[src/rtl/instr_loader.sv]
// -----------------------------------------------------------------------------
// instr_loader
//
// Program-load and run-control front end for the MIPS pipeline. Bytes from the
// debug link are assembled MSB-first into instruction words and written into
// the pipeline's instruction memory through an auto-incrementing write port.
// Once the program is in, the pipeline reset is released and run-time command
// bytes drive the pipeline halt input.
//
// Ports:
//   clk                 single clock
//   i_rst_n             synchronous active-low reset
//   i_rx_data           stream byte
//   i_rx_valid          one-cycle strobe, byte taken on every edge it is high
//   o_we_IF             registered instruction-memory write strobe
//   o_instruction_data  word being written (holds until the next word)
//   o_cpu_rst_n         active-low pipeline reset (high only while running)
//   o_halt              pipeline halt
//   o_instr_count       words written during the current load
//   o_loading           high while loading
//   o_running           high while running
//   o_error             sticky empty-program flag
//
// NB_DATA must be an integer multiple (>= 2) of NB_BYTE.
// -----------------------------------------------------------------------------
module instr_loader #(
    parameter int                 NB_DATA    = 32,
    parameter int                 NB_BYTE    = 8,
    parameter int                 MAX_INSTR  = 64,
    parameter logic [NB_DATA-1:0] END_WORD   = {NB_DATA{1'b1}},
    parameter logic [NB_BYTE-1:0] CMD_LOAD   = 8'h4C,
    parameter logic [NB_BYTE-1:0] CMD_HALT   = 8'h48,
    parameter logic [NB_BYTE-1:0] CMD_RESUME = 8'h52
) (
    input  logic                           clk,
    input  logic                           i_rst_n,
    input  logic [NB_BYTE-1:0]             i_rx_data,
    input  logic                           i_rx_valid,
    output logic                           o_we_IF,
    output logic [NB_DATA-1:0]             o_instruction_data,
    output logic                           o_cpu_rst_n,
    output logic                           o_halt,
    output logic [$clog2(MAX_INSTR+1)-1:0] o_instr_count,
    output logic                           o_loading,
    output logic                           o_running,
    output logic                           o_error
);

    localparam int BYTES = NB_DATA / NB_BYTE;
    localparam int BCW   = (BYTES > 1) ? $clog2(BYTES) : 1;
    localparam int CW    = $clog2(MAX_INSTR + 1);
    localparam int ASW   = NB_DATA - NB_BYTE;   // bytes held before the last one arrives

    localparam logic [BCW-1:0] LAST_BYTE = BCW'(BYTES - 1);
    localparam logic [CW-1:0]  MAX_CNT   = CW'(MAX_INSTR);

    typedef enum logic [1:0] {
        ST_IDLE,
        ST_LOAD,
        ST_START,
        ST_RUN
    } state_t;

    state_t             state_reg,    state_next;
    logic [BCW-1:0]     byte_cnt_reg, byte_cnt_next;
    logic [ASW-1:0]     asm_reg,      asm_next;
    logic               we_reg,       we_next;
    logic [NB_DATA-1:0] data_reg,     data_next;
    logic               halt_reg,     halt_next;
    logic [CW-1:0]      count_reg,    count_next;
    logic               error_reg,    error_next;

    // Word as it would look if the current byte completes it.
    logic [NB_DATA-1:0] word_in;
    assign word_in = {asm_reg, i_rx_data};

    always_ff @(posedge clk) begin
        if (!i_rst_n) begin
            state_reg    <= ST_IDLE;
            byte_cnt_reg <= '0;
            asm_reg      <= '0;
            we_reg       <= 1'b0;
            data_reg     <= '0;
            halt_reg     <= 1'b0;
            count_reg    <= '0;
            error_reg    <= 1'b0;
        end else begin
            state_reg    <= state_next;
            byte_cnt_reg <= byte_cnt_next;
            asm_reg      <= asm_next;
            we_reg       <= we_next;
            data_reg     <= data_next;
            halt_reg     <= halt_next;
            count_reg    <= count_next;
            error_reg    <= error_next;
        end
    end

    always_comb begin
        state_next    = state_reg;
        byte_cnt_next = byte_cnt_reg;
        asm_next      = asm_reg;
        we_next       = 1'b0;
        data_next     = data_reg;
        halt_next     = halt_reg;
        count_next    = count_reg;
        error_next    = error_reg;

        case (state_reg)
            ST_IDLE: begin
                if (i_rx_valid && i_rx_data == CMD_LOAD) begin
                    state_next    = ST_LOAD;
                    byte_cnt_next = '0;
                    count_next    = '0;
                    error_next    = 1'b0;
                end
            end

            ST_LOAD: begin
                // A full memory needs no terminator: the cycle after the last
                // strobe moves on to START and any byte arriving then is dropped.
                if (count_reg == MAX_CNT) begin
                    state_next = ST_START;
                end else if (i_rx_valid) begin
                    if (byte_cnt_reg == LAST_BYTE) begin
                        byte_cnt_next = '0;
                        if (word_in == END_WORD) begin
                            if (count_reg == '0) begin
                                error_next = 1'b1;
                                state_next = ST_IDLE;
                            end else begin
                                state_next = ST_START;
                            end
                        end else begin
                            we_next    = 1'b1;
                            data_next  = word_in;
                            count_next = count_reg + CW'(1);
                        end
                    end else begin
                        byte_cnt_next = byte_cnt_reg + BCW'(1);
                        asm_next      = word_in[ASW-1:0];
                    end
                end
            end

            ST_START: begin
                // Single cycle of pipeline reset after loading; bytes are dropped.
                state_next = ST_RUN;
            end

            ST_RUN: begin
                if (i_rx_valid) begin
                    if (i_rx_data == CMD_HALT) begin
                        halt_next = 1'b1;
                    end else if (i_rx_data == CMD_RESUME) begin
                        halt_next = 1'b0;
                    end else if (i_rx_data == CMD_LOAD) begin
                        halt_next     = 1'b0;
                        state_next    = ST_LOAD;
                        byte_cnt_next = '0;
                        count_next    = '0;
                        error_next    = 1'b0;
                    end
                end
            end

            default: begin
                state_next = ST_IDLE;
            end
        endcase
    end

    // The pipeline is held in reset everywhere except RUN, so the reset pulse
    // on START and the drop on a reload both fall out of the state register.
    assign o_cpu_rst_n        = (state_reg == ST_RUN);
    assign o_running          = (state_reg == ST_RUN);
    assign o_loading          = (state_reg == ST_LOAD);
    assign o_we_IF            = we_reg;
    assign o_instruction_data = data_reg;
    assign o_halt             = halt_reg;
    assign o_instr_count      = count_reg;
    assign o_error            = error_reg;

endmodule
[config.mk]
export PLATFORM = ihp-sg13g2
export DESIGN_NAME = instr_loader
export DESIGN_NICKNAME = d
export VERILOG_FILES = /design/src/rtl/instr_loader.sv
export SDC_FILE = /design/constraint.sdc
export NUM_CORES = 1
export LEC_CHECK = 0
export BUFFER_PORTS_ARGS = -buffer_cell sg13g2_buf_2
export CAP_MARGIN = 10
export CORE_ASPECT_RATIO = 0.7
export CORE_MARGIN = 18
export CORE_UTILIZATION = 23
export CTS_BUF_LIST = sg13g2_buf_16
export DETAILED_ROUTE_END_ITERATION = 12
export GPL_TIMING_DRIVEN = 0
export PLACE_DENSITY = 0.4
export SYNTH_ARGS = -nofsm -noshare
export SYNTH_HDL_FRONTEND = slang
export SYNTH_SLANG_ARGS = --single-unit
[constraint.sdc]
create_clock -name clk -period 1.2 [get_ports clk]
set_input_delay 0.06 -clock clk [delete_from_list [all_inputs] [get_ports clk]]
set_output_delay 0.06 -clock clk [all_outputs]
set_load 0.03 [all_outputs]
[ihp-sg13g2_excerpts/config.mk]
# From ihp-sg13g2/config.mk (excerpt)
# The design's config.mk overrides what is set with ?=.
export DONT_USE_CELLS += \
sg13g2_lgcp_1 \
sg13g2_sighold \
sg13g2_slgcp_1 \
sg13g2_dfrbp_2
export IO_PLACER_V ?= Metal2
export IO_PLACER_H ?= Metal3
export MIN_ROUTING_LAYER    ?= Metal2
export MAX_ROUTING_LAYER    ?= Metal5
[ihp-sg13g2_excerpts/tech.lef]
# From ihp-sg13g2/lef/sg13g2_tech.lef (excerpt)
LAYER Metal1
  TYPE ROUTING ;
  DIRECTION HORIZONTAL ;
  PITCH 0.42 ;
  WIDTH 0.16 ;
END Metal1
LAYER Metal2
  TYPE ROUTING ;
  DIRECTION VERTICAL ;
  PITCH 0.48 ;
  WIDTH 0.20 ;
END Metal2
LAYER Metal3
  TYPE ROUTING ;
  DIRECTION HORIZONTAL ;
  PITCH 0.42 ;
  WIDTH 0.20 ;
END Metal3
LAYER Metal4
  TYPE ROUTING ;
  DIRECTION VERTICAL ;
  PITCH 0.48 ;
  WIDTH 0.20 ;
END Metal4
LAYER Metal5
  TYPE ROUTING ;
  DIRECTION HORIZONTAL ;
  PITCH 0.42 ;
  WIDTH 0.20 ;
END Metal5
# From ihp-sg13g2/lef/sg13g2_stdcell.lef (excerpt)
SITE CoreSite
  CLASS CORE ;
  SIZE 0.48 BY 3.78 ;
END CoreSite
[ihp-sg13g2_excerpts/setRC.tcl]
# From ihp-sg13g2/setRC.tcl (excerpt)
# Resistance in kohm and capacitance in pF, per um of wire. Final timing uses extracted values instead.
set_layer_rc -layer Metal2 -resistance 2.53519E-03 -capacitance 1.69121E-04
set_layer_rc -layer Metal3 -resistance 1.54329E-03 -capacitance 1.82832E-04
set_layer_rc -layer Metal4 -resistance 6.31424E-04 -capacitance 1.66454E-04
set_layer_rc -layer Metal5 -resistance 6.84051E-04 -capacitance 8.57431E-05
set_wire_rc -signal -resistance 2.07259E-03 -capacitance 1.73072E-04
set_wire_rc -clock -resistance 2.48603E-03 -capacitance 1.44812E-04
[ihp-sg13g2_excerpts/cells.lib]
/* An excerpt, not the whole library; the values are those that the flow read. Cells: for some kinds
   of gate, the type with the most total area after synthesis of the first run. It also covers part
   of the worst setup path after synthesis of the first run. Delay tables are given for some arcs of
   that path, cut to the rows and columns near its slews and loads. Of an arc's conditions, only
   those that set its delay on the path are kept. The other tables are samples, cut to their first
   index points. Other cells, attributes and tables are omitted. */
/* ihp-sg13g2/lib/sg13g2_stdcell_typ_1p20V_25C.lib */
library (sg13g2_stdcell_typ_1p20V_25C) {
  delay_model : table_lookup;
  capacitive_load_unit (1,pf);
  leakage_power_unit : "1pW";
  time_unit : "1ns";
  voltage_unit : "1V";
  nom_temperature : 25;
  nom_voltage : 1.2;
  operating_conditions (sg13g2_stdcell_typ_1p20V_25C) {
    process : 1;
    temperature : 25;
    voltage : 1.2;
  }
  power_lut_template (POWER_7x7ds1) {
    variable_1 : input_transition_time;
    variable_2 : total_output_net_capacitance;
  }
  lu_table_template (TIMING_DELAY_7x7ds1) {
    variable_1 : input_net_transition;
    variable_2 : total_output_net_capacitance;
  }
  power_lut_template (passive_POWER_7x1ds1) {
    variable_1 : input_transition_time;
  }
  cell (sg13g2_buf_1) {
    area : 7.2576;
    pin (X) {
      direction : "output";
      function : "A";
      timing () {
        related_pin : "A";
        timing_sense : positive_unate;
        timing_type : combinational;
        cell_rise (TIMING_DELAY_7x7ds1) {
          index_1 ("0.0966, 0.174");
          index_2 ("0.001, 0.0234, 0.039");
          values ( \
            "0.0829743, 0.149228, 0.192875", \
            "0.103788, 0.170779, 0.214343" \
          );
        }
      }
    }
    pin (A) {
      direction : "input";
      capacitance : 0.00226339;
    }
  }
  cell (sg13g2_dfrbpq_1) {
    area : 48.9888;
    cell_leakage_power : 510.516;
    pin (Q) {
      direction : "output";
      function : "IQ";
      timing () {
        related_pin : "CLK";
        timing_sense : non_unate;
        timing_type : rising_edge;
        cell_rise (TIMING_DELAY_7x7ds1) {
          index_1 ("0.0186, 0.0966");
          index_2 ("0.039, 0.0648");
          values ( \
            "0.264872, 0.336742", \
            "0.303134, 0.374646" \
          );
        }
      }
    }
    pin (CLK) {
      direction : "input";
      capacitance : 0.00276968;
      internal_power () {
        rise_power (passive_POWER_7x1ds1) {
          index_1 ("0.0186, 0.0966, 0.174");
          values ( \
            "0.0110468, 0.0106605, 0.0106869" \
          );
        }
      }
    }
    pin (D) {
      direction : "input";
      capacitance : 0.00141962;
    }
    pin (RESET_B) {
      direction : "input";
      capacitance : 0.00508666;
    }
    ff (IQ,IQN) {
      clear : "RESET_B'";
      clocked_on : "CLK";
      next_state : "D";
    }
  }
  cell (sg13g2_nand4_1) {
    area : 10.8864;
    cell_leakage_power : 91.5718;
    pin (Y) {
      direction : "output";
      function : "!(A*B*C*D)";
      timing () {
        related_pin : "D";
        timing_sense : negative_unate;
        timing_type : combinational;
        cell_fall (TIMING_DELAY_7x7ds1) {
          index_1 ("0.0186, 0.0966");
          index_2 ("0.001, 0.0234, 0.039");
          values ( \
            "0.0829563, 0.26089, 0.383439", \
            "0.108794, 0.289985, 0.412895" \
          );
        }
      }
      internal_power () {
        related_pin : "D";
        rise_power (POWER_7x7ds1) {
          index_1 ("0.0186, 0.0966");
          index_2 ("0.001, 0.0234, 0.039");
          values ( \
            "0.00263713, 0.00259477, 0.00259175", \
            "0.00240867, 0.00250077, 0.00244315" \
          );
        }
      }
    }
    pin (A) {
      direction : "input";
      capacitance : 0.00287103;
    }
    pin (B) {
      direction : "input";
      capacitance : 0.00301034;
    }
    pin (C) {
      direction : "input";
      capacitance : 0.00302907;
    }
    pin (D) {
      direction : "input";
      capacitance : 0.00299934;
    }
  }
  cell (sg13g2_nor3_2) {
    area : 16.3296;
    pin (Y) {
      direction : "output";
      function : "!(A+B+C)";
      timing () {
        related_pin : "C";
        timing_sense : negative_unate;
        timing_type : combinational;
        cell_fall (TIMING_DELAY_7x7ds1) {
          index_1 ("0.0186, 0.0966");
          index_2 ("0.001, 0.0468, 0.078");
          values ( \
            "0.0219158, 0.0750388, 0.109612", \
            "0.0433905, 0.121461, 0.158881" \
          );
        }
      }
    }
    pin (A) {
      direction : "input";
      capacitance : 0.00575969;
    }
    pin (B) {
      direction : "input";
      capacitance : 0.0057518;
    }
    pin (C) {
      direction : "input";
      capacitance : 0.00557185;
    }
  }
  cell (sg13g2_o21ai_1) {
    area : 9.072;
    cell_leakage_power : 126.64;
    pin (Y) {
      direction : "output";
      function : "!((A1+A2)*B1)";
      timing () {
        related_pin : "B1";
        timing_sense : negative_unate;
        timing_type : combinational;
        when : "(!A1 * A2)";
        cell_rise (TIMING_DELAY_7x7ds1) {
          index_1 ("0.0186, 0.0966");
          index_2 ("0.001, 0.0234");
          values ( \
            "0.0262113, 0.103863", \
            "0.049992, 0.147256" \
          );
        }
      }
    }
    pin (A1) {
      direction : "input";
      capacitance : 0.00337155;
    }
    pin (A2) {
      direction : "input";
      capacitance : 0.0033406;
    }
    pin (B1) {
      direction : "input";
      capacitance : 0.00320963;
    }
  }
}
Yosys cells after proc, flatten, opt, wreduce, memory -nomap -nowiden

Cells that the tools add are included.

Register bits: 70
Output and inout bits: 45
Logic and storage cells: 96

Add/sub/neg operators: 2
Equal/unequal tests: 23
Muxes and demuxes: 44
Bitwise gates (word level): 6
Reductions and logical operators: 13

Operator list:

| operator                                            | count |
|---|---|
| two-way mux 7 bit                                   | 9 |
| two-way mux 2 bit                                   | 18 |
| equality test 32 bit, second input constant         | 1 |
| equality test 8 x 7 -> 1 bit, second input constant | 3 |
| case mux 7 bit (3 select lines)                     | 1 |
| AND reduction 8 bit                                 | 2 |
| != test 2 bit, second input constant                | 7 |
| two-way mux 1 bit                                   | 13 |
| AND reduction 11 bit                                | 1 |
| AND reduction 10 bit                                | 1 |
| != test 2 x 1 -> 1 bit, second input constant       | 4 |
| case mux 2 bit (4 select lines)                     | 1 |
| adder 7 x 1 -> 7 bit, second input constant         | 1 |
| equality test 7 bit, second input constant          | 1 |
| logical NOT 7 bit                                   | 1 |
| equality test 2 bit, second input constant          | 3 |
| != test 3 x 1 -> 1 bit, second input constant       | 2 |
| NOT 1 bit                                           | 6 |
| case mux 2 bit (3 select lines)                     | 1 |
| nonzero test 3 bit                                  | 2 |
| AND reduction 5 bit                                 | 1 |
| OR reduction 5 bit                                  | 1 |
| AND reduction 4 bit                                 | 1 |
| != test 3 x 2 -> 1 bit, second input constant       | 1 |
| other kinds (6)                                     | 6 |

Logic depth before layout (Yosys ltp)

Gate-level depths: netlist of the first run.

Word-level depth: 7
Depth in mapped cells: 7

Worst setup path after synthesis of the first run

Ideal clock, no wire load.

Kind: register to register
From: register count_reg[0] (netlist: o_instr_count[0])
To: register data_reg[18] (netlist: o_instruction_data[18])
Library setup time: 128 ps
Data arrival time: 1,227 ps
Required time: 1,072 ps
Path slack: -155 ps
Stages on the path, launching flop included: 8
Buffers on the path: 2
Clock period less this slack: 1,355 ps
Path through: dfrbpq_1 -> or4_1 -> nor3_2 -> a221oi_1 -> buf_1 -> buf_2 -> nand4_1 -> o21ai_1

Word-level cells in the longest chain between the ends: 3

Ends and longest elaborated chain:

| element                              | RTL line | text |
|---|---|---|
| start, declared                      | 70       | `logic [CW-1:0] count_reg, count_next;` |
| start signal, assigned               | 94       | `count_reg <= count_next;` |
| equality test 7 bit                  | 122      | `if (count_reg == MAX_CNT) begin` |
| NOT 1 bit (no source line)           | -        |  |
| AND reduction 5 bit (no source line) | -        |  |
| end signal, assigned                 | 92       | `data_reg <= data_next;` |
| end, declared                        | 68       | `logic [NB_DATA-1:0] data_reg, data_next;` |

No other way between the ends.
A chain may end at the register's enable or synchronous reset.

Worst setup path in the final report of the first run

From: register asm_reg[11]
To: register count_reg[1] (netlist: o_instr_count[1])

Word-level cells in the longest chain between the ends: 3

Ends and longest elaborated chain:

| element                               | RTL line | text |
|---|---|---|
| start, declared                       | 66       | `logic [ASW-1:0] asm_reg, asm_next;` |
| start signal, assigned                | 90       | `asm_reg <= asm_next;` |
| equality test 32 bit                  | 127      | `if (word_in == END_WORD) begin` |
| != test 2 bit (no source line)        | -        |  |
| AND reduction 10 bit (no source line) | -        |  |

No other way between the ends.

Cells and area after synthesis of the first run, for the excerpt's cell types

Cells by type:

| cell type                     | count | area (um2) |
|---|---|---|
| dfrbpq_1                      | 70    | 3,429.2 |
| nand4_1                       | 46    | 500.8 |
| o21ai_1                       | 37    | 335.7 |
| buf_1                         | 21    | 152.4 |
| nor3_2                        | 1     | 16.3 |
| types not in the excerpt (22) | 208   | 1,930.5 |
| all cells                     | 383   | 6,364.9 |

Cell delays on the worst setup path before layout of the first run

Ideal clock, no wire load.

Kind: register to register
Clock arrival at the launching flip-flop: 0.0000 ns

Arc by arc:

| cell type | timing arc | transitions | input slew (ns) | output load (pF) | arc delay (ns) |
|---|---|---|---|---|---|
| dfrbpq_1  | CLK->Q     | rise->rise  | 0.0000          | 0.0541           | 0.2978 |
| or4_1     | A->X       | rise->rise  | 0.2261          | 0.0115           | 0.1886 |
| nor3_2    | C->Y       | rise->fall  | 0.0631          | 0.0081           | 0.0446 |
| a221oi_1  | A2->Y      | fall->rise  | 0.0660          | 0.0079           | 0.1990 |
| buf_1     | A->X       | rise->rise  | 0.1683          | 0.0276           | 0.1811 |
| buf_2     | A->X       | rise->rise  | 0.1217          | 0.0312           | 0.1486 |
| nand4_1   | D->Y       | rise->fall  | 0.0760          | 0.0031           | 0.1190 |
| o21ai_1   | B1->Y      | fall->rise  | 0.0859          | 0.0014           | 0.0485 |

Data arrival time: 1.2274 ns
Required time: 1.0725 ns
Path slack: -0.1549 ns

==> metrics, run 1 <==
number of max-cap violations=0; Crit Path Class=register to register; core area=27000 um^2; Ys Warns=1; Post-layout nets=609; placed cells=534; Critical Path RT=1.31 ns; violated checks=max-fanout violations, negative setup slack; synthesized flop and latch total=70; Reg area=3480 um^2; Cell variety after synth=27; sequential share of the synthesized area=53.9%; Final Hold Viols=0; height of the die=175 um; Critical Path Sink Type=register; first-pass GRT wire length=26.1 mm; Initial DRC Count=155; DR WL Metal4=312 um; max-fanout violation count=1; Fill cells=1730; LEAKAGE=1140 nW; # setup viols final=67; # DRC=0; status=complete, but fails checks; Worst setup SP type=register; RSZ-0062 raised after global routing=true; Worst Path Arrival=1.48 ns; Initial Util=23.6%; simple-gate area share of the yosys netlist=27.2%; Wirelength per Cell=28.8 um; Via Count=3484; Buffers on Ports=54; xor/xnor share of the synthesized area=0.228%; main flop type after synthesis=dfrbpq_1; Multi-input gate area=2830 um^2; hold buffer count at CTS=0; Metal3 WL=8.74 mm; Cell Area, Synth=6360 um^2; Area growth, synth to finish=54.8%; initial antenna violation count=0; clock slew at reported path FFs=0.02 ns; largest net degree at the start of global routing=17; pre-CTS setup slack=-0.684 ns; clk sinks=70; IO Pins=56; Metal2 WL=8.56 mm; clock latency at the later pin of the worst-skew pair=0.22 ns; proportion of layout cells with a drive suffix above 1=30.6%; Syn Area/Cell=16.6 um^2; synthesized instance count=383; post-detail-place hpwl=12.9 mm; Yosys top cell area share=53.9%; CTS tree=done; Tap Count=0; Worst Tran Pin Value=0.280 ns; Compound-Gate Fraction of Synth Area=13.0%; Cell Rows=36; max reg flops=32; post-layout min period=1.37 ns; Non-Filler Instances=611; Synth area leader=dfrbpq_1; Die Area=41100 um^2; worst hold path class=input pin to register; CTS Root Cell=buf_16; final wirelength=17.6 mm; Max Clk Rate=728 MHz; count leader, synth=dfrbpq_1; setup TNS=-7.26 ns; CTS max path bufs=2; most instantiated cells after synthesis=dfrbpq_1, nand2_1, nand4_1; Final Slew Violations=0; depth of the CTS H-tree=4; Pre-Repair DR Iteration Count=4; GP Congestion=0.451; critical-path maximum fanout=5; GRT Total Usage=5.80%; Worst VDD drop=0.0155 V; mux cell area share after synthesis=1.14%; headroom to the max-slew limit=88.8%; chip width=235 um; Via density=5.70; GRT overflow=0; ant diodes=0; remaining antenna violation count=0; main combinational cell family by area after synthesis=simple AND/OR/NAND/NOR gates; vias in the first global route=3572; fin crit share=115%; TritonCTS buffer count=17; Cell Pwr Density=634 nW/um^2; final worst setup slack=-0.175 ns; top cells by area, synth=dfrbpq_1, nand4_1, nand2_1, o21ai_1, a21oi_1; clock skew=0.0108 ns
==> what timing repair did <==
item / CTS / global route
endpoints found under the setup margin: 70 / 69
cloned: 0 / 0
setup buffers: 35 / 19
pin swaps: 66 / 47
resized for setup: 102 / 55
==> layout make-up <==
cell class	instances	share of cell area, %
Sequential cell	70	35.3
Clock buffer	17	7.83
Timing Repair Buffer	128	16.7
Clock inverter	15	0.829
Buffer	29	4.95
Multi-Input combinational cell	273	28.7
Tie cell	70	5.16
Inverter	9	0.497
==> worst max-delay path, stage by stage, from the launching register on <==
cell and delay, ns:
dfrbpq_2 0.20, nand4_1 0.16, nor4_2 0.15, buf_2 0.13, a221oi_1 0.11, buf_2 0.14, buf_16 0.09, buf_8 0.08
a21o_1 0.11, a21o_1 0.10
==> placed cells by master, fill, tap and decap left out, types with 4 or more instances in the layout <==
master | netlist | final
nor3_1 | 5 | 5
nand4_1 | 46 | 46
a21o_1 | 9 | 9
buf_8 | 0 | 16
a221oi_1 | 4 | 4
dfrbpq_1 | 70 | 43
o21ai_1 | 37 | 37
mux2_1 | 4 | 4
nor4_1 | 7 | 5
buf_2 | 9 | 66
and3_1 | 5 | 4
nand2b_1 | 28 | 28
nand3_1 | 8 | 8
nand2_2 | 0 | 16
nand2_1 | 65 | 49
a21oi_2 | 0 | 17
dfrbpq_2 | 0 | 27
and2_1 | 5 | 4
inv_1 | 9 | 24
tiehi | 1 | 70
buf_16 | 0 | 33
a21oi_1 | 34 | 17
nor4_2 | 4 | 6
buf_1 | 21 | 58
==> worst paths after layout <==
path                                             start                      to  slack, ns  cells past startpoint
worst max-delay path                       asm_reg[11]        o_instr_count[1]      -0.17                      9
worst min-delay path                      i_rx_data[2]              asm_reg[2]       0.07                      3
worst max register to register             asm_reg[11]        o_instr_count[1]      -0.17                      9
worst min register to register  o_instruction_data[27]  o_instruction_data[27]       0.30                      2
==> power breakdown <==
part | switching [W] | internal [W] | total (W)
clock | 0.000881 | 0.00208 | 0.00296
sequential | 0.000000242 | 0.00317 | 0.00317
combinational | 0.0000983 | 0.0000268 | 0.000125
total | 0.000979 | 0.00527 | 0.00625
==> through the flow <==
step                      total power, W  area [um^2]  util [%]  hold slack, ns
after global routing             0.00645         9850      36.5          0.0330
final                            0.00625         9850      36.5          0.0693
after floorplan                  0.00325         6910         -           0.161
after detailed placement         0.00330         7610      28.2           0.286
after global placement           0.00330         7400      27.4           0.283
after CTS                        0.00630         9340      34.6          0.0404
==> cells by family after synthesis <==
kind of cell | count (synthesis)
AND/OR/NAND/NOR | 183
XOR/XNOR | 1
buffers and inverters | 39
other | 1
multiplexers | 4
flip-flops | 70
AO/OA/AOI/OAI | 85
==> routing by layer <==
layer	up-vias	global-route usage, %	part of all wire [%]
Metal3	53	10.5	50
Metal4	2	0.201	1.8
Metal2	1613	12.7	49
Metal1	1816	-	-
Metal5	-	0	0.034
Note: power is estimated with default switching activity, not from simulation.
==> run 2: changes to the inputs <==
--- a/config.mk
+++ b/config.mk
@@ -9,11 +9,12 @@
 export CAP_MARGIN = 10
 export CORE_ASPECT_RATIO = 0.7
 export CORE_MARGIN = 18
-export CORE_UTILIZATION = 23
+export CORE_UTILIZATION = 34
 export CTS_BUF_LIST = sg13g2_buf_16
 export DETAILED_ROUTE_END_ITERATION = 12
 export GPL_TIMING_DRIVEN = 0
-export PLACE_DENSITY = 0.4
+export PLACE_DENSITY = 0.55
 export SYNTH_ARGS = -nofsm -noshare
 export SYNTH_HDL_FRONTEND = slang
 export SYNTH_SLANG_ARGS = --single-unit
+export TNS_END_PERCENT = 5
==> metrics, run 2 (synthesis gave the netlist of run 1 again) <==
status=complete, but fails checks; violated checks=max-fanout violations, negative setup slack; Worst Hold Launch=i_rx_data[5]; Reg-to-Reg End=o_instr_count[3]; headroom to the max-slew limit=87.1% (-1.8 points); Critical Path RT=1.30 ns (about the same); post-layout min period=1.38 ns (+0.00781 ns); Worst Reg-to-Reg Cells=8 (-1); Area growth, synth to finish=44.0%; FF-to-FF Start=asm_reg[0]; depth of the CTS H-tree=4 (unchanged); largest net degree at the start of global routing=17 (unchanged); CTS max path bufs=2 (unchanged); critical-path maximum fanout=6 (+1); clock latency at the later pin of the worst-skew pair=0.22 ns (about the same); Via Count=3393 (-2.6%); Die Area=30000 um^2 (-27%); pre-CTS setup slack=-0.636 ns (+0.0478 ns); worst stage delay on the critical path=0.26 ns (+0.06 ns); final worst setup slack=-0.182 ns (-0.00781 ns); Max Clk Rate=723 MHz (-0.56%); GRT Total Usage=7.27% (+1.5 points); post-detail-place hpwl=11.8 mm (-8.8%); Hold Path Cell Cnt=3 (unchanged); Worst setup SP type=register; clk sinks=70 (unchanged); CP cell instances=nand4_1 > nor4_2 > a221oi_1 > buf_2 > buf_8 > buf_1 > a21o_1 > a21o_1; Tap Count=0 (unchanged); Initial Util=34.4% (+11 points); Cell Pwr Density=675 nW/um^2 (+6.3%); Worst Tran Pin Value=0.324 ns (+0.0440 ns); most frequent cells in the layout=buf_2, tiehi, nand2_1; vias in the first global route=3544 (-0.78%); worst hold path class=input pin to register; Pre-Repair DR Iteration Count=4 (unchanged); CTS tree=done; # DRC=0 (unchanged); hold slack=0.0536 ns (-0.0157 ns); Critical Path Sink Type=register; clock slew at reported path FFs=0.02 ns (about the same); Wirelength per Cell=26.8 um (-7.2%); R2R Setup Slk=-0.18 ns (about the same); core area=18500 um^2 (-31%); RSZ-0062 raised after global routing=true; IO Pins=56 (unchanged); fin crit share=115% (+0.65 points); GP Congestion=0.468 (+3.8%); Post-layout nets=589 (-3.3%); height of the die=150 um (-14%); Worst Path Arrival=1.48 ns (about the same); max-fanout violation count=1 (unchanged); Final Slew Violations=0 (unchanged); hold path endpoint=asm_reg[5]; Layout Utilization=49.5% (+13 points); Max stage delay cell, worst path=dfrbpq_1; DP Area=7570 um^2 (-0.43%); max reg flops=32 (unchanged); proportion of layout cells with a drive suffix above 1=24.7% (-5.9 points); Final Hold Viols=0 (unchanged); chip width=200 um (-15%); Buffers on Ports=54 (unchanged); number of max-cap violations=0 (unchanged); Worst VDD drop=0.0131 V (-16%); first-pass GRT wire length=24.2 mm (-7.3%); # setup viols final=64 (-4.5%); Crit Path Class=register to register; Initial DRC Count=202 (+30%); initial antenna violation count=0 (unchanged); ant diodes=0 (unchanged); GRT overflow=0 (unchanged); clock skew=0.0113 ns (+0.000528 ns); remaining antenna violation count=0 (unchanged); Via density=5.79 (+1.5%); LEAKAGE=642 nW (-44%); Cell Rows=30 (-17%); CTS Root Cell=buf_16; final wirelength=15.7 mm (-11%); setup TNS=-6.92 ns (+0.345 ns); TritonCTS buffer count=17 (unchanged); cell mode on critical path=a21o_1; Finished Cell Area=9170 um^2 (-6.9%); worst setup path startpoint=asm_reg[0]
[run 2: changes by cell type in the layout (fill, tap and decap cells not counted), moves of 3 or more]
cell | previous run | this run
a21oi_2 | 17 | 5
buf_4 | 1 | 4
a21oi_1 | 17 | 29
nand2_2 | 16 | 6
inv_1 | 24 | 19
buf_8 | 16 | 10
buf_1 | 58 | 45
buf_2 | 66 | 70
buf_16 | 33 | 25
dfrbpq_2 | 27 | 17
dfrbpq_1 | 43 | 53
nand2_1 | 49 | 59
[run 2: timing repair]
item                       CTS  global route
setup endpoints to repair   69            69
setup buffers               19             8
pin swaps                   37            22
resized for setup           72            23
gates cloned                 0             0
hold buffers                 0             0
[run 2: how the worst max path moves through the flow]
stage	endpoint	slack (ns)	cells after the start
floorplan	o_instr_count[4]	-0.02	5
global placement	o_instr_count[4]	-0.34	5
detailed placement	asm_reg[9]	-0.64	10
CTS	o_instr_count[6]	-0.16	8
global route	o_instr_count[6]	-0.24	7
finish	o_instr_count[3]	-0.18	8
[run 2: cell type report]
class | count | area [um^2]
fillers | 1097 | 9340
flip-flops and latches | 70 | 3460
multi-input cells | 273 | 2710
repair buffers | 109 | 1260
clock buffers | 17 | 771
tie cells | 70 | 508
plain buffers | 28 | 361
clock inverters | 10 | 54.4
inverters | 9 | 49.0
[run 2: per-layer routing]
layer	routed length, um	track usage, %	vias up
Metal2	7270	16.6	1529
Metal5	40	0	-
Metal4	723	0.0913	3
Metal3	7650	12.8	102
Metal1	-	-	1759
[run 2: report_power, final]
part           switching (W)  internal [W]
Combinational      0.0000933     0.0000258
Clock               0.000836       0.00206
Sequential       0.000000322       0.00317
[run 2: critical path, delay by kind of cell (launching register included)]
kind | cells | cell delay (ns)
AOI/OAI and AO/OA | 3 | 0.34
buffers and inverters | 3 | 0.30
DFF | 1 | 0.26
and+or+nand+nor | 2 | 0.37
[run 2: per-stage QoR]
step,cells,total power (W)
finish,586,0.00619
global route,586,0.00635
CTS,578,0.00623
detailed placement,534,0.00330
global placement,506,0.00329
floorplan,452,0.00325
==> run 3: changes to the inputs <==
--- a/config.mk
+++ b/config.mk
@@ -14,6 +14,7 @@
 export DETAILED_ROUTE_END_ITERATION = 12
 export GPL_TIMING_DRIVEN = 0
 export PLACE_DENSITY = 0.55
+export SKIP_LAST_GASP = 1
 export SYNTH_ARGS = -nofsm -noshare
 export SYNTH_HDL_FRONTEND = slang
 export SYNTH_SLANG_ARGS = --single-unit
==> metrics, run 3 (synthesis gave the netlist of run 1 again) <==
status=complete, but fails checks; violated checks=max-fanout violations, negative setup slack; clock latency at the later pin of the worst-skew pair=0.21 ns (about the same); core area=18500 um^2 (unchanged); clock slew at reported path FFs=0.02 ns (about the same); clock skew=0.00429 ns (-0.00702 ns); ant diodes=0 (unchanged); CTS max path bufs=2 (unchanged); Reg area=3460 um^2 (about the same); chip width=200 um (unchanged); vias in the first global route=3540 (-0.11%); delay-heaviest family, CP=simple AND/OR/NAND/NOR gates; Wirelength per Cell=26.8 um (about the same); GRT Total Usage=7.25% (-0.020 points); post-detail-place hpwl=11.8 mm (unchanged); Crit path buffers/inverters=3 (unchanged); Worst Path Arrival=1.48 ns (about the same); Pre-Repair DR Iteration Count=5 (+1); pre-CTS setup slack=-0.636 ns (unchanged); most frequent cells in the layout=tiehi, nand2_1, buf_2; proportion of layout cells with a drive suffix above 1=21.7% (-3.0 points); Area growth, synth to finish=41.0%; Max stage delay cell, worst path=dfrbpq_1; post-layout min period=1.38 ns (-0.00369 ns); number of max-cap violations=0 (unchanged); Fill cells=1111 (+1.3%); LEAKAGE=648 nW (+0.94%); Max Clk Rate=725 MHz (+0.27%); Post-layout nets=588 (-0.17%); fin crit share=115% (-0.31 points); Initial Util=34.4% (unchanged); cell mode on critical path=a21o_1; max-fanout violation count=1 (unchanged); Worst setup SP type=register; most common cell after layout, fill and taps aside=tiehi; hold buffer count at CTS=0 (unchanged); final wirelength=15.7 mm (-0.16%); # DRC=0 (unchanged); max reg flops=32 (unchanged); Via Count=3367 (-0.77%); Buffers on Ports=54 (unchanged); Via density=5.76 (-0.60%); first-pass GRT wire length=24.1 mm (-0.51%); Final Slew Violations=0 (unchanged); height of the die=150 um (unchanged); Critical Path RT=1.30 ns (about the same); initial antenna violation count=0 (unchanged); setup TNS=-7.34 ns (-0.425 ns); worst hold path class=input pin to register; Multi-input gate area=2670 um^2 (-1.5%); Crit Path Class=register to register; GP Congestion=0.468 (unchanged); CTS Root Cell=buf_16; GRT overflow=0 (unchanged); remaining antenna violation count=0 (unchanged); clk sinks=70 (unchanged); Critical Path Sink Type=register; Final Hold Viols=0 (unchanged); Tap Count=0 (unchanged); worst stage delay on the critical path=0.24 ns (-0.02 ns); largest net degree at the start of global routing=17 (unchanged); headroom to the max-slew limit=86.9% (-0.18 points); critical-path maximum fanout=6 (unchanged); CTS tree=done; Cell Pwr Density=689 nW/um^2 (+2.1%); CP cell instances=nand4_1 > nor4_2 > a221oi_1 > buf_2 > buf_8 > buf_1 > a21o_1 > a21o_1; depth of the CTS H-tree=4 (unchanged); Initial DRC Count=175 (-13%); Die Area=30000 um^2 (unchanged); final worst setup slack=-0.179 ns (+0.00369 ns); TritonCTS buffer count=17 (unchanged); IO Pins=56 (unchanged); Cell Rows=30 (unchanged); RSZ-0062 raised after global routing=true; Worst VDD drop=0.00851 V (-35%); Worst Tran Pin Value=0.328 ns (+0.00456 ns); # setup viols final=68 (+6.3%)
run 3: changes by cell type in the layout (fill, tap and decap cells not counted), sizes merged:
| cell | before | now |
|---|---|---|
| buf | 154 | 153 |
run 3: what timing repair did:
| item | CTS | global route |
|---|---|---|
| endpoints found under the setup margin | 69 | 69 |
| setup buffers | 19 | 8 |
| pin swaps | 21 | 13 |
| gates resized for setup | 60 | 10 |
| endpoints found under the hold margin | 0 | 0 |
run 3: worst reg2reg max path: cells and delay by family, from the launching register on:
kind	cells	stage delay [ns]
buffers and inverters	3	0.29
AO/OA/AOI/OAI	3	0.34
AND/OR/NAND/NOR	2	0.39
flip-flops	1	0.24
run 3: path summary, 6_finish.rpt:
check                                           start                     to  slack (ns)  cells after the start
worst min register to register  o_instruction_data[8]  o_instruction_data[8]        0.29                      2
worst max register to register             asm_reg[1]       o_instr_count[3]       -0.18                      8
worst min-delay path                     i_rx_data[5]  o_instruction_data[5]        0.07                      3
worst max-delay path                       asm_reg[1]       o_instr_count[3]       -0.18                      8
run 3: final cells by class:
cell class,instances,share of cell area [%]
buffer,28,4.02
clock buffer,17,8.59
clock inverter,10,0.606
inverter,9,0.546
multi-input combinational,273,29.7
sequential,70,38.6
tie,70,5.66
timing repair buffer,108,12.3
run 3: metal layers:
metal	vias up	GRT usage, %	wire length, um
Metal5	-	0	66
Metal4	5	0.0913	380
Metal3	78	12.8	7600
Metal2	1527	16.5	7610
Metal1	1757	-	-
run 3: through the flow:
step	hold slack (ns)	util [%]	instance area [um^2]	total power (W)	std cells
floorplan	0.161	-	6880	0.00325	452
global route	0.0499	48.5	8980	0.00634	585
finish	0.0653	48.5	8980	0.00619	585
detailed placement	0.279	40.9	7570	0.00330	534
CTS	0.0392	48.0	8880	0.00623	578
global placement	0.282	39.8	7370	0.00329	506
run 3: where the power goes:
part	internal, W	switching (W)
Clock	0.00206	0.000836
Sequential	0.00317	0.000000332
Combinational	0.0000253	0.0000932
Total	0.00526	0.000929
